==> config.mk <==
export PLATFORM = ihp-sg13g2
export DESIGN_NAME = serial_bit_feeder
export DESIGN_NICKNAME = d
export VERILOG_FILES = /design/src/rtl/serial_bit_feeder.sv
export SDC_FILE = /design/constraint.sdc
export NUM_CORES = 1
export LEC_CHECK = 0
export ABC_AREA = 1
export BUFFER_PORTS_ARGS = -buffer_cell sg13g2_buf_2
export CAP_MARGIN = 20
export CORE_AREA = 17 17 80 83
export DETAILED_ROUTE_END_ITERATION = 10
export DIE_AREA = 0 0 97 100
export GPL_ROUTABILITY_DRIVEN = 0
export PLACE_DENSITY_LB_ADDON = 0.25
export SLEW_MARGIN = 10
export SYNTH_ARGS = -nofsm -noshare
export SYNTH_HDL_FRONTEND = slang
export SYNTH_SLANG_ARGS = --single-unit
==> constraint.sdc <==
create_clock -name clk -period 1.92 [get_ports clk]
set_input_delay 0.384 -clock clk [delete_from_list [all_inputs] [get_ports clk]]
set_output_delay 0.384 -clock clk [all_outputs]
set_load 0.02 [all_outputs]
==> src/rtl/serial_bit_feeder.sv <==
// Parallel-to-serial feeder: accepts words over a valid/ready port, shifts them out on sout
// with each bit held CLKS_PER_BIT clocks, and keeps one word buffered so back-to-back words have no gap.
module serial_bit_feeder #(
  parameter int WIDTH        = 8,
  parameter int CLKS_PER_BIT = 1,
  parameter int MSB_FIRST    = 1
) (
  input  logic             clk,
  input  logic             reset,
  input  logic [WIDTH-1:0] din,
  input  logic             din_valid,
  output logic             din_ready,
  output logic             sout,
  output logic             bit_en,
  output logic             busy,
  output logic             word_done
);

  localparam int DW = (CLKS_PER_BIT > 1) ? $clog2(CLKS_PER_BIT) : 1;
  localparam int BW = $clog2(WIDTH);
  localparam logic [DW-1:0] DIV_LAST = DW'(CLKS_PER_BIT - 1);
  localparam logic [BW-1:0] BIT_LAST = BW'(WIDTH - 1);

  // Handshake: a word moves on a rising edge with din_valid && din_ready; din_ready depends only on
  // the holding buffer, so the source may keep din_valid high and din stable until it is taken.
  typedef enum logic {IDLE = 1'b0, SHIFT = 1'b1} state_t;

  state_t           state, state_nxt;
  logic [WIDTH-1:0] shreg, shreg_nxt;
  logic [WIDTH-1:0] buf_q, buf_nxt;
  logic             buf_full, buf_full_nxt;
  logic [DW-1:0]    div_cnt, div_nxt;
  logic [BW-1:0]    bit_cnt, bit_nxt;
  logic             sout_nxt;
  logic             xfer, period_end, word_end, load;
  logic [WIDTH-1:0] load_word;

  function automatic logic first_bit(input logic [WIDTH-1:0] w);
    return (MSB_FIRST != 0) ? w[WIDTH-1] : w[0];
  endfunction

  // The shift register holds only the bits still to be presented; sout carries the current one.
  function automatic logic [WIDTH-1:0] shift_out(input logic [WIDTH-1:0] w);
    return (MSB_FIRST != 0) ? (w << 1) : (w >> 1);
  endfunction

  assign din_ready  = !buf_full;
  assign xfer       = din_valid && din_ready;
  assign busy       = (state == SHIFT);
  assign period_end = busy && (div_cnt == DIV_LAST);
  assign word_end   = period_end && (bit_cnt == BIT_LAST);
  assign bit_en     = busy && (div_cnt == '0);
  assign word_done  = word_end;

  always_ff @(posedge clk or posedge reset) begin
    if (reset) begin
      state    <= IDLE;
      shreg    <= '0;
      buf_q    <= '0;
      buf_full <= 1'b0;
      div_cnt  <= '0;
      bit_cnt  <= '0;
      sout     <= 1'b0;
    end else begin
      state    <= state_nxt;
      shreg    <= shreg_nxt;
      buf_q    <= buf_nxt;
      buf_full <= buf_full_nxt;
      div_cnt  <= div_nxt;
      bit_cnt  <= bit_nxt;
      sout     <= sout_nxt;
    end
  end

  always_comb begin
    state_nxt    = state;
    shreg_nxt    = shreg;
    buf_nxt      = buf_q;
    buf_full_nxt = buf_full;
    div_nxt      = div_cnt;
    bit_nxt      = bit_cnt;
    sout_nxt     = sout;
    load         = 1'b0;
    load_word    = din;
    case (state)
      IDLE: begin
        if (xfer) load = 1'b1;
      end
      SHIFT: begin
        if (!period_end) begin
          div_nxt = div_cnt + DW'(1);
        end else if (!word_end) begin
          div_nxt   = '0;
          bit_nxt   = bit_cnt + BW'(1);
          sout_nxt  = first_bit(shreg);
          shreg_nxt = shift_out(shreg);
        end else if (buf_full) begin
          load         = 1'b1;
          load_word    = buf_q;
          buf_full_nxt = 1'b0;
        end else if (xfer) begin
          load = 1'b1;
        end else begin
          state_nxt = IDLE;
          sout_nxt  = 1'b0;
          div_nxt   = '0;
          bit_nxt   = '0;
        end
        // A word arriving on the last-bit edge bypasses the buffer (handled by the load above).
        if (xfer && !word_end) begin
          buf_nxt      = din;
          buf_full_nxt = 1'b1;
        end
      end
      default: state_nxt = IDLE;
    endcase
    if (load) begin
      state_nxt = SHIFT;
      sout_nxt  = first_bit(load_word);
      shreg_nxt = shift_out(load_word);
      div_nxt   = '0;
      bit_nxt   = '0;
    end
  end

endmodule

==> results.yml, run 1 <==
critical_path:
  setup.worst_path.start_class: "flop"
  worst-path-max-fanout: 8
  crit_chain: "inv_4 > nor2_2 > buf_1 > inv_4 > nor2_2 > buf_2"
  crit_type: "flop to output port"
  cp_num_buf_inv: 4
  worstPathArrival_ns: 0.99
  crit_path_end_kind: "output port"
  crit_slowest_cell: "dfrbpq_1"
  slowest_delay_ns: 0.23
  cpLargestDelayFamily: "buffers and inverters"
  required_ns: 1.54
power_and_ir_drop:
  powerDensity_nw_per_um2: 683.7
  ir_worst_vdd_mv: 15.72
  p_leak_uw: 0.1037
yosys:
  syn_inst: 137
  yosysWarnings: 1
  postSynthRegisterBits: 22
  netlist_area_um2: 2018
  seq_area_frac_synth: 0.5342
  syn_nets: 148
  yosysUniqueCellTypes: 16
  syn_avg_cell_area_um2: 14.73
final_layout:
  nFillCells: 220
  instances_no_fill: 164
  drive_gt1_frac: 0.1890
  n_antenna_cell: 0
  post-route-util: 0.5942
  nets: 175
  layout_commonest_cell: "nand2_1"
  syn_to_final_growth_pct: 11.15
  design_area_um2: 2243
  final_cell_mix: "33 x nand2_1, 22 x dfrbpq_1, 20 x buf_2"
timing:
  setup_tns_ns: 0
  maxSlewHeadroom: 0.8913
  drv_fanout: 0
  hold_viol_final: 0
  max_clock_freq_mhz: 728.8
  max_slew.worst_pin.slew_ns: 0.2725
  post-route-period-util: 0.7147
  setup_violations: 0
  rsz0062_at_grt: "false"
  fin_crit_ns: 1.372
  fin_worst_skew_ns: 0.007083
  drv_slew: 0
drt:
  drc: 0
  wl_metal2_um: 1834
  antenna_left: 0
  vias_per_cell: 5.646
  routedWlPerCell_um: 19.92
  drt_iter0_drc: 57
  drtPass1Iterations: 4
  vias: 926
  wl_metal4_um: 39
  dr_wl_metal3_um: 1383
  routed_wl_um: 3267
clock_network:
  cts-resized-gates: 0
  cts-root-buf: "buf_2"
  path_clk_slew_ns: 0.07
  cts_made_buffers: 5
  clkLatencyLatePin_ns: 0.19
  cts-htree-levels: 2
  cts_buffer_depth: 2
  postCtsSetupBuffers: 0
  postCtsHoldBufs: 0
  clock-sinks: 22
  cts_tree: "built"
place:
  dp_hpwl_um: 2573
  placed_area_um2: 2186
  io_buffer_count: 15
  placed_cells: 157
floorplanning:
  die_y_um: 100
  tapCellCount: 0
  start_util: 0.5346
  rows: 16
  coreArea_um2: 3774
  dieArea_um2: 9700
  io_pins: 16
  die_w_um: 97
grt:
  antenna_found_initial: 0
  grt_pass1_vias: 1007
  track_usage: 0.05549
  grt_max_degree: 9
  grt_overflow: 0
  grt_first_pass_wirelength_um: 5731
run_status:
  run_status: "completed"
flow_run:
  drv_cap: 0
hold_path:
  hold_path.class: "flop to flop"
layout make-up:
cell class | instances | area, um^2 | area share
sequential | 22 | 1078 | 0.4806
multi-input combinational | 94 | 807.4 | 0.3600
timing repair buffer | 22 | 186.9 | 0.08333
inverter | 19 | 114.3 | 0.05097
clock buffer | 5 | 45.36 | 0.02023
clock inverter | 2 | 10.89 | 0.004854
Yosys cell counts:
cell type,n,share of area
nand2_1,33,0.12
dfrbpq_1,22,0.53
o21ai_1,18,0.081
inv_1,17,0.046
nand3_1,14,0.063
nor2_1,9,0.032
nor2b_1,5,0.022
nand2_2,4,0.022
nor2_2,4,0.022
a21oi_1,3,0.013
buf_2,2,0.0090
inv_4,2,0.011
a21oi_2,1,0.0072
and3_1,1,0.0063
nand4_1,1,0.0054
xnor2_1,1,0.0072
metrics by stage:
| step | hold WS, ns | worst slack [ns] | total power (uW) |
|---|---|---|---|
| detailed placement | 0.2826 | 0.6044 | 1392 |
| CTS | 0.3030 | 0.5376 | 1540 |
| floorplan | 0.2658 | 0.6772 | 1265 |
| global placement | 0.2788 | 0.6884 | 1373 |
| finish | 0.3006 | 0.5478 | 1533 |
| global route | 0.3174 | 0.3856 | 1631 |
registers in the layout, indices dropped and copies added (netlist names):
name and cells:
buf_q 8, shreg 7, bit_cnt 3, buf_full 1
busy 1, div_cnt 1, sout 1
cell families after synthesis:
kind of cell,Yosys count,synth area share
compound gates,22,0.1016
xor+xnor,1,0.007194
buf+inv,21,0.06565
flops,22,0.5342
simple gates,71,0.2914
power breakdown:
part | total (uW) | switching [uW] | internal, uW
Combinational | 448 | 279 | 169
Clock | 153 | 97.3 | 55.3
Sequential | 933 | 64.4 | 868
Total | 1530 | 440 | 1090
worst register-to-register path: cells and delay by family, from the launching register on:
kind,cells,stage delay [ns]
and+or+nand+nor,5,0.54
buffers and inverters,2,0.23
DFF,1,0.23
AOI/OAI and AO/OA,1,0.22
worst paths after layout:
kind | cells after the start | slack [ns] | start | endpoint
min in group asynchronous | 2 | 0.45 | reset | buf_q[6]
max reg2reg | 8 | 0.57 | busy | shreg[6]
max | 6 | 0.55 | busy | word_done
min reg2reg | 2 | 0.30 | buf_q[5] | buf_q[5]
min | 2 | 0.30 | buf_q[5] | buf_q[5]
max in group asynchronous | 4 | 1.01 | reset | shreg[7]
per-layer routing:
layer,GRT usage,vias up,part of all wire
Metal2,0.1460,402,0.56
Metal5,0,-,0.0031
Metal4,0,2,0.012
Metal1,-,509,-
Metal3,0.08507,13,0.42
No activity file was read; power rests on OpenSTA's default activity.
==> run 2: changes to the inputs <==
clock period = 1.4 ns   (was 1.92 ns; I/O delays follow)
==> run 2 against run 1 <==
Against the previous run: via count increased by 5.5%; count of clock-buffer cells in the layout unchanged; highest routed layer is now Metal4; routed wire length about the same; worst hold slack got worse by 0.033 ns; sequential share of layout area decreased by 1.1 points; critical endpoint is now shreg[2]; final cell count increased by 4.3%; critical path type is now flop to flop; total power increased by 38%.
==> results.yml, run 2 (synthesis results as in run 1) <==
final_layout:
  final_cell_mix: "33 x nand2_1, 22 x dfrbpq_1, 21 x buf_2"
  nFillCells: 211
  top_register: "buf_q"
  largest_reg_flops: 8
  n_antenna_cell: 0
  post-route-util: 0.6082
  reg_top3: "buf_q: 8 flops, shreg: 7 flops, bit_cnt: 3 flops"
  drive_gt1_frac: 0.1871
  nets: 182
  syn_to_final_growth_pct: 13.76
  layout_commonest_cell: "nand2_1"
clock_network:
  cts-resized-gates: 0
  clock-sinks: 22
  clkLatencyLatePin_ns: 0.19
  cts_tree: "built"
  path_clk_slew_ns: 0.06
  cts-htree-levels: 2
  cts-root-buf: "buf_2"
  postCtsHoldBufs: 0
  cts_made_buffers: 5
  cts_buffer_depth: 2
grt:
  antenna_found_initial: 0
  grt_pass1_vias: 976
  grt_first_pass_wirelength_um: 5522
  grt_max_degree: 9
  track_usage: 0.05326
  grt_overflow: 0
drt:
  routedWlPerCell_um: 19.11
  wl_metal2_um: 1784
  drt_iter0_drc: 46
  vias: 977
  drc: 0
  drtPass1Iterations: 4
  wl_metal4_um: 48
  dr_wl_metal3_um: 1435
  antenna_left: 0
  vias_per_cell: 5.713
  routed_wl_um: 3268
critical_path:
  worstPathArrival_ns: 1.29
  setup.worst_path.start_class: "flop"
  worst-path-max-fanout: 6
  required_ns: 1.46
  crit_type: "flop to flop"
  crit_path_end_kind: "flop"
  rrSetupSlack_ns: 0.17
timing:
  drv_fanout: 0
  maxSlewHeadroom: 0.9057
  fin_crit_ns: 1.232
  fin_worst_skew_ns: 0.009745
  rsz0062_at_grt: "false"
  holdWs_ns: 0.2672
  setup_tns_ns: 0
  fin_ws_ns: 0.1681
  setup_violations: 0
  post-route-period-util: 0.8799
  max_slew.worst_pin.slew_ns: 0.2365
  drv_slew: 0
  max_clock_freq_mhz: 811.7
  hold_viol_final: 0
floorplanning:
  start_util: 0.5346
  rows: 16
  dieArea_um2: 9700
  io_pins: 16
  tapCellCount: 0
  die_w_um: 97
  coreArea_um2: 3774
  die_y_um: 100
place:
  dp_slack_ns: 0.1652
  dp_hpwl_um: 2588
  io_buffer_count: 15
hold_path:
  hold_path.class: "primary input to flop"
power_and_ir_drop:
  p_leak_uw: 0.1017
  ir_worst_vdd_mv: 4.581
  powerDensity_nw_per_um2: 925.1
flow_run:
  drv_cap: 0
run_status:
  run_status: "completed"
## run 2: changes by cell type in the layout (fill, tap and decap cells not counted), sizes merged
| cell | previous run | this run |
|---|---|---|
| buf | 27 | 34 |
## run 2: worst paths after layout
kind                             from          to  cells after the start
hold reg to reg                  sout        sout                      2
hold / removal                 din[3]    buf_q[3]                      3
setup / recovery           bit_cnt[0]    shreg[2]                      7
setup reg to reg           bit_cnt[0]    shreg[2]                      7
min in group asynchronous       reset    buf_q[4]                      2
max in group asynchronous       reset  bit_cnt[2]                      3
## run 2: per-stage QoR
step	cell area, um^2	power [uW]	cells
2_1_floorplan	2018	1735	137
3_3_place_gp	2201	1885	159
3_5_place_dp	2201	1915	159
4_1_cts	2257	2116	166
5_1_grt	2295	2253	171
6_report	2295	2123	171
## run 2: report_power, final
group | internal [uW] | total (uW) | switching [uW]
clock | 75.8 | 206 | 130
combinational | 248 | 637 | 389
sequential | 1190 | 1280 | 88.1
total | 1520 | 2120 | 608
## run 2: worst max-delay path: stages, from the launching register on
cell and delay [ns]:
dfrbpq_1 0.21, nand2_1 0.11, nor2b_1 0.15, nand2_1 0.11, nor2_1 0.22, nor2_1 0.08, o21ai_1 0.12, nand3_1 0.11
## run 2: routing by layer
| layer | track usage | part of all wire | up-vias |
|---|---|---|---|
| Metal5 | 0 | 0 | - |
| Metal1 | - | - | 520 |
| Metal3 | 0.08128 | 0.44 | 12 |
| Metal2 | 0.1406 | 0.55 | 445 |
| Metal4 | 0 | 0.015 | 0 |
## run 2: layout make-up
cell class | instances | area (um^2) | area share
Sequential cell | 22 | 1078 | 0.4696
Clock buffer | 5 | 45.36 | 0.01976
Clock inverter | 2 | 10.89 | 0.004743
Inverter | 19 | 114.3 | 0.04980
Timing Repair Buffer | 29 | 239.5 | 0.1043
Multi-Input combinational cell | 94 | 807.4 | 0.3518
## run 2: repair_timing
action,4_1_cts,5_1_grt
setup buffers,0,5
endpoints found under the hold margin,0,0
endpoints found under the setup margin,0,1
==> run 3: changes to the inputs <==
ABC_AREA = 0   (was 1)
==> run 3 against run 2 <==
Against the previous run: die area is the same; global-route usage rose by 0.57 points; sequential power rose by 7%; utilization shrank 0.91 points; register-to-register slack better by 0.04 ns; final cell count decreased by 15%; first-iteration DRC count grew 78%.
==> results.yml, run 3 <==
timing:
  setup_tns_ns: 0
  drv_slew: 0
  post-route-period-util: 0.8796
  fin_crit_ns: 1.231
  max_slew.worst_pin.slew_ns: 0.3121
  holdWs_ns: 0.2703
  setup_violations: 0
  rsz0062_at_grt: "false"
  hold_viol_final: 0
  max_clock_freq_mhz: 812.1
  maxSlewHeadroom: 0.8755
  fin_worst_skew_ns: 0.008179
  drv_fanout: 0
grt:
  grt_pass1_vias: 977
  track_usage: 0.05895
  grt_max_degree: 9
  grt_first_pass_wirelength_um: 6062
  grt_overflow: 0
  antenna_found_initial: 0
yosys:
  ys.flop_type: "dfrbpq_1"
  yosysWarnings: 1
  synth_most_common_cell: "dfrbpq_1"
  yosys-top-cells-area: "dfrbpq_1 52%, o21ai_1 7.9%, mux2_1 7.0%"
  postSynthRegisterBits: 22
  synth_top_cell_by_area: "dfrbpq_1"
  syn_avg_cell_area_um2: 17.40
  syn_inst: 119
  yosysUniqueCellTypes: 25
  seq_area_frac_synth: 0.5206
  netlist_area_um2: 2070
  syn_nets: 130
  synth_top_cell_area_share: 0.5206
  yosys-top-cells-count: "22 x dfrbpq_1, 18 x o21ai_1, 9 x nand2_1"
critical_path:
  worstPathArrival_ns: 0.95
  slowest_delay_ns: 0.29
  required_ns: 1.12
  crit_path_end_kind: "output port"
  crit_type: "flop to output port"
  crit_chain: "nand2b_1 > buf_1 > nor2_1 > buf_2"
  crit_slowest_cell: "dfrbpq_1"
  worst-path-max-fanout: 8
  setup.worst_path.start_class: "flop"
clock_network:
  postCtsHoldBufs: 0
  cts-resized-gates: 0
  cts_made_buffers: 5
  cts-htree-levels: 2
  cts_buffer_depth: 2
  path_clk_slew_ns: 0.07
  clock-sinks: 22
  cts_tree: "built"
  postCtsSetupBuffers: 0
  clkLatencyLatePin_ns: 0.20
  cts-root-buf: "buf_2"
drt:
  drc: 0
  drt_iter0_drc: 82
  routed_wl_um: 3565
  vias: 952
  routedWlPerCell_um: 24.59
  wl_metal2_um: 1844
  vias_per_cell: 6.566
  wl_metal4_um: 154
  antenna_left: 0
  dr_wl_metal3_um: 1567
  drtPass1Iterations: 4
floorplanning:
  coreArea_um2: 3774
  dieArea_um2: 9700
  die_y_um: 100
  io_pins: 16
  rows: 16
  tapCellCount: 0
  start_util: 0.5486
  die_w_um: 97
power_and_ir_drop:
  powerDensity_nw_per_um2: 1011
  ir_worst_vdd_mv: 8.196
  p_leak_uw: 0.1058
  finalPower_uw: 2287
final_layout:
  layout_commonest_cell: "dfrbpq_1"
  reg_top3: "buf_q: 8 flops, shreg: 7 flops, bit_cnt: 3 flops"
  drive_gt1_frac: 0.1517
  top_register: "buf_q"
  n_antenna_cell: 0
  final_cell_mix: "22 x dfrbpq_1, 20 x buf_2, 18 x o21ai_1"
  largest_reg_flops: 8
  nets: 156
  design_area_um2: 2261
  syn_to_final_growth_pct: 9.202
run_status:
  run_status: "completed"
hold_path:
  hold_path.class: "primary input to flop"
place:
  placed_area_um2: 2205
  io_buffer_count: 15
  dp_hpwl_um: 2754
flow_run:
  drv_cap: 0
-- run 3: cell type report --
type	instances	area [um^2]
Clock buffer	5	45.36
Clock inverter	2	10.89
Fill cell	203	1513
Inverter	8	43.55
Multi-Input combinational cell	85	889.1
Sequential cell	22	1078
Timing Repair Buffer	23	194.1
-- run 3: worst paths after layout --
| path | to | cells after the start | slack (ns) | start |
|---|---|---|---|---|
| worst max-delay path | word_done | 4 | 0.17 | busy |
| worst min-delay path | buf_q[2] | 2 | 0.27 | din[2] |
| worst max register to register | buf_q[6] | 4 | 0.21 | busy |
| worst min register to register | buf_q[6] | 1 | 0.33 | buf_q[6] |
| max in group asynchronous | shreg[5] | 3 | 0.67 | reset |
| min in group asynchronous | buf_q[7] | 2 | 0.45 | reset |
-- run 3: critical path, delay by kind of cell (launching register included) --
kind                   cells  cell delay, ns
flip-flops                 1            0.29
buffers and inverters      2            0.25
AND/OR/NAND/NOR            2            0.21
-- run 3: power by group --
| group | internal [uW] | switching, uW |
|---|---|---|
| Sequential | 1240 | 129 |
| Combinational | 322 | 389 |
| Clock | 75.6 | 130 |
| Total | 1640 | 649 |
-- run 3: routing by layer --
layer,GRT usage,vias up,part of all wire
Metal5,0,-,0
Metal4,0,0,0.043
Metal3,0.08697,33,0.44
Metal2,0.1598,431,0.52
Metal1,-,488,-
-- run 3: cells by family after synthesis --
| group | synth area share |
|---|---|
| AO/OA/AOI/OAI | 0.1401 |
| multiplexers | 0.07976 |
| flip-flops | 0.5206 |
| buffers and inverters | 0.04996 |
| AND/OR/NAND/NOR | 0.2025 |
| XOR/XNOR | 0.007012 |
-- run 3: stage by stage --
| stage | std cells | utilization | setup WS [ns] |
|---|---|---|---|
| final | 145 | 0.5990 | 0.1686 |
| after global routing | 145 | 0.5990 | 0.06361 |
| after CTS | 145 | 0.5990 | 0.1637 |
| after detailed placement | 138 | 0.5841 | 0.2385 |
| after global placement | 138 | 0.5841 | 0.2523 |
| after floorplan | 119 | - | 0.3466 |
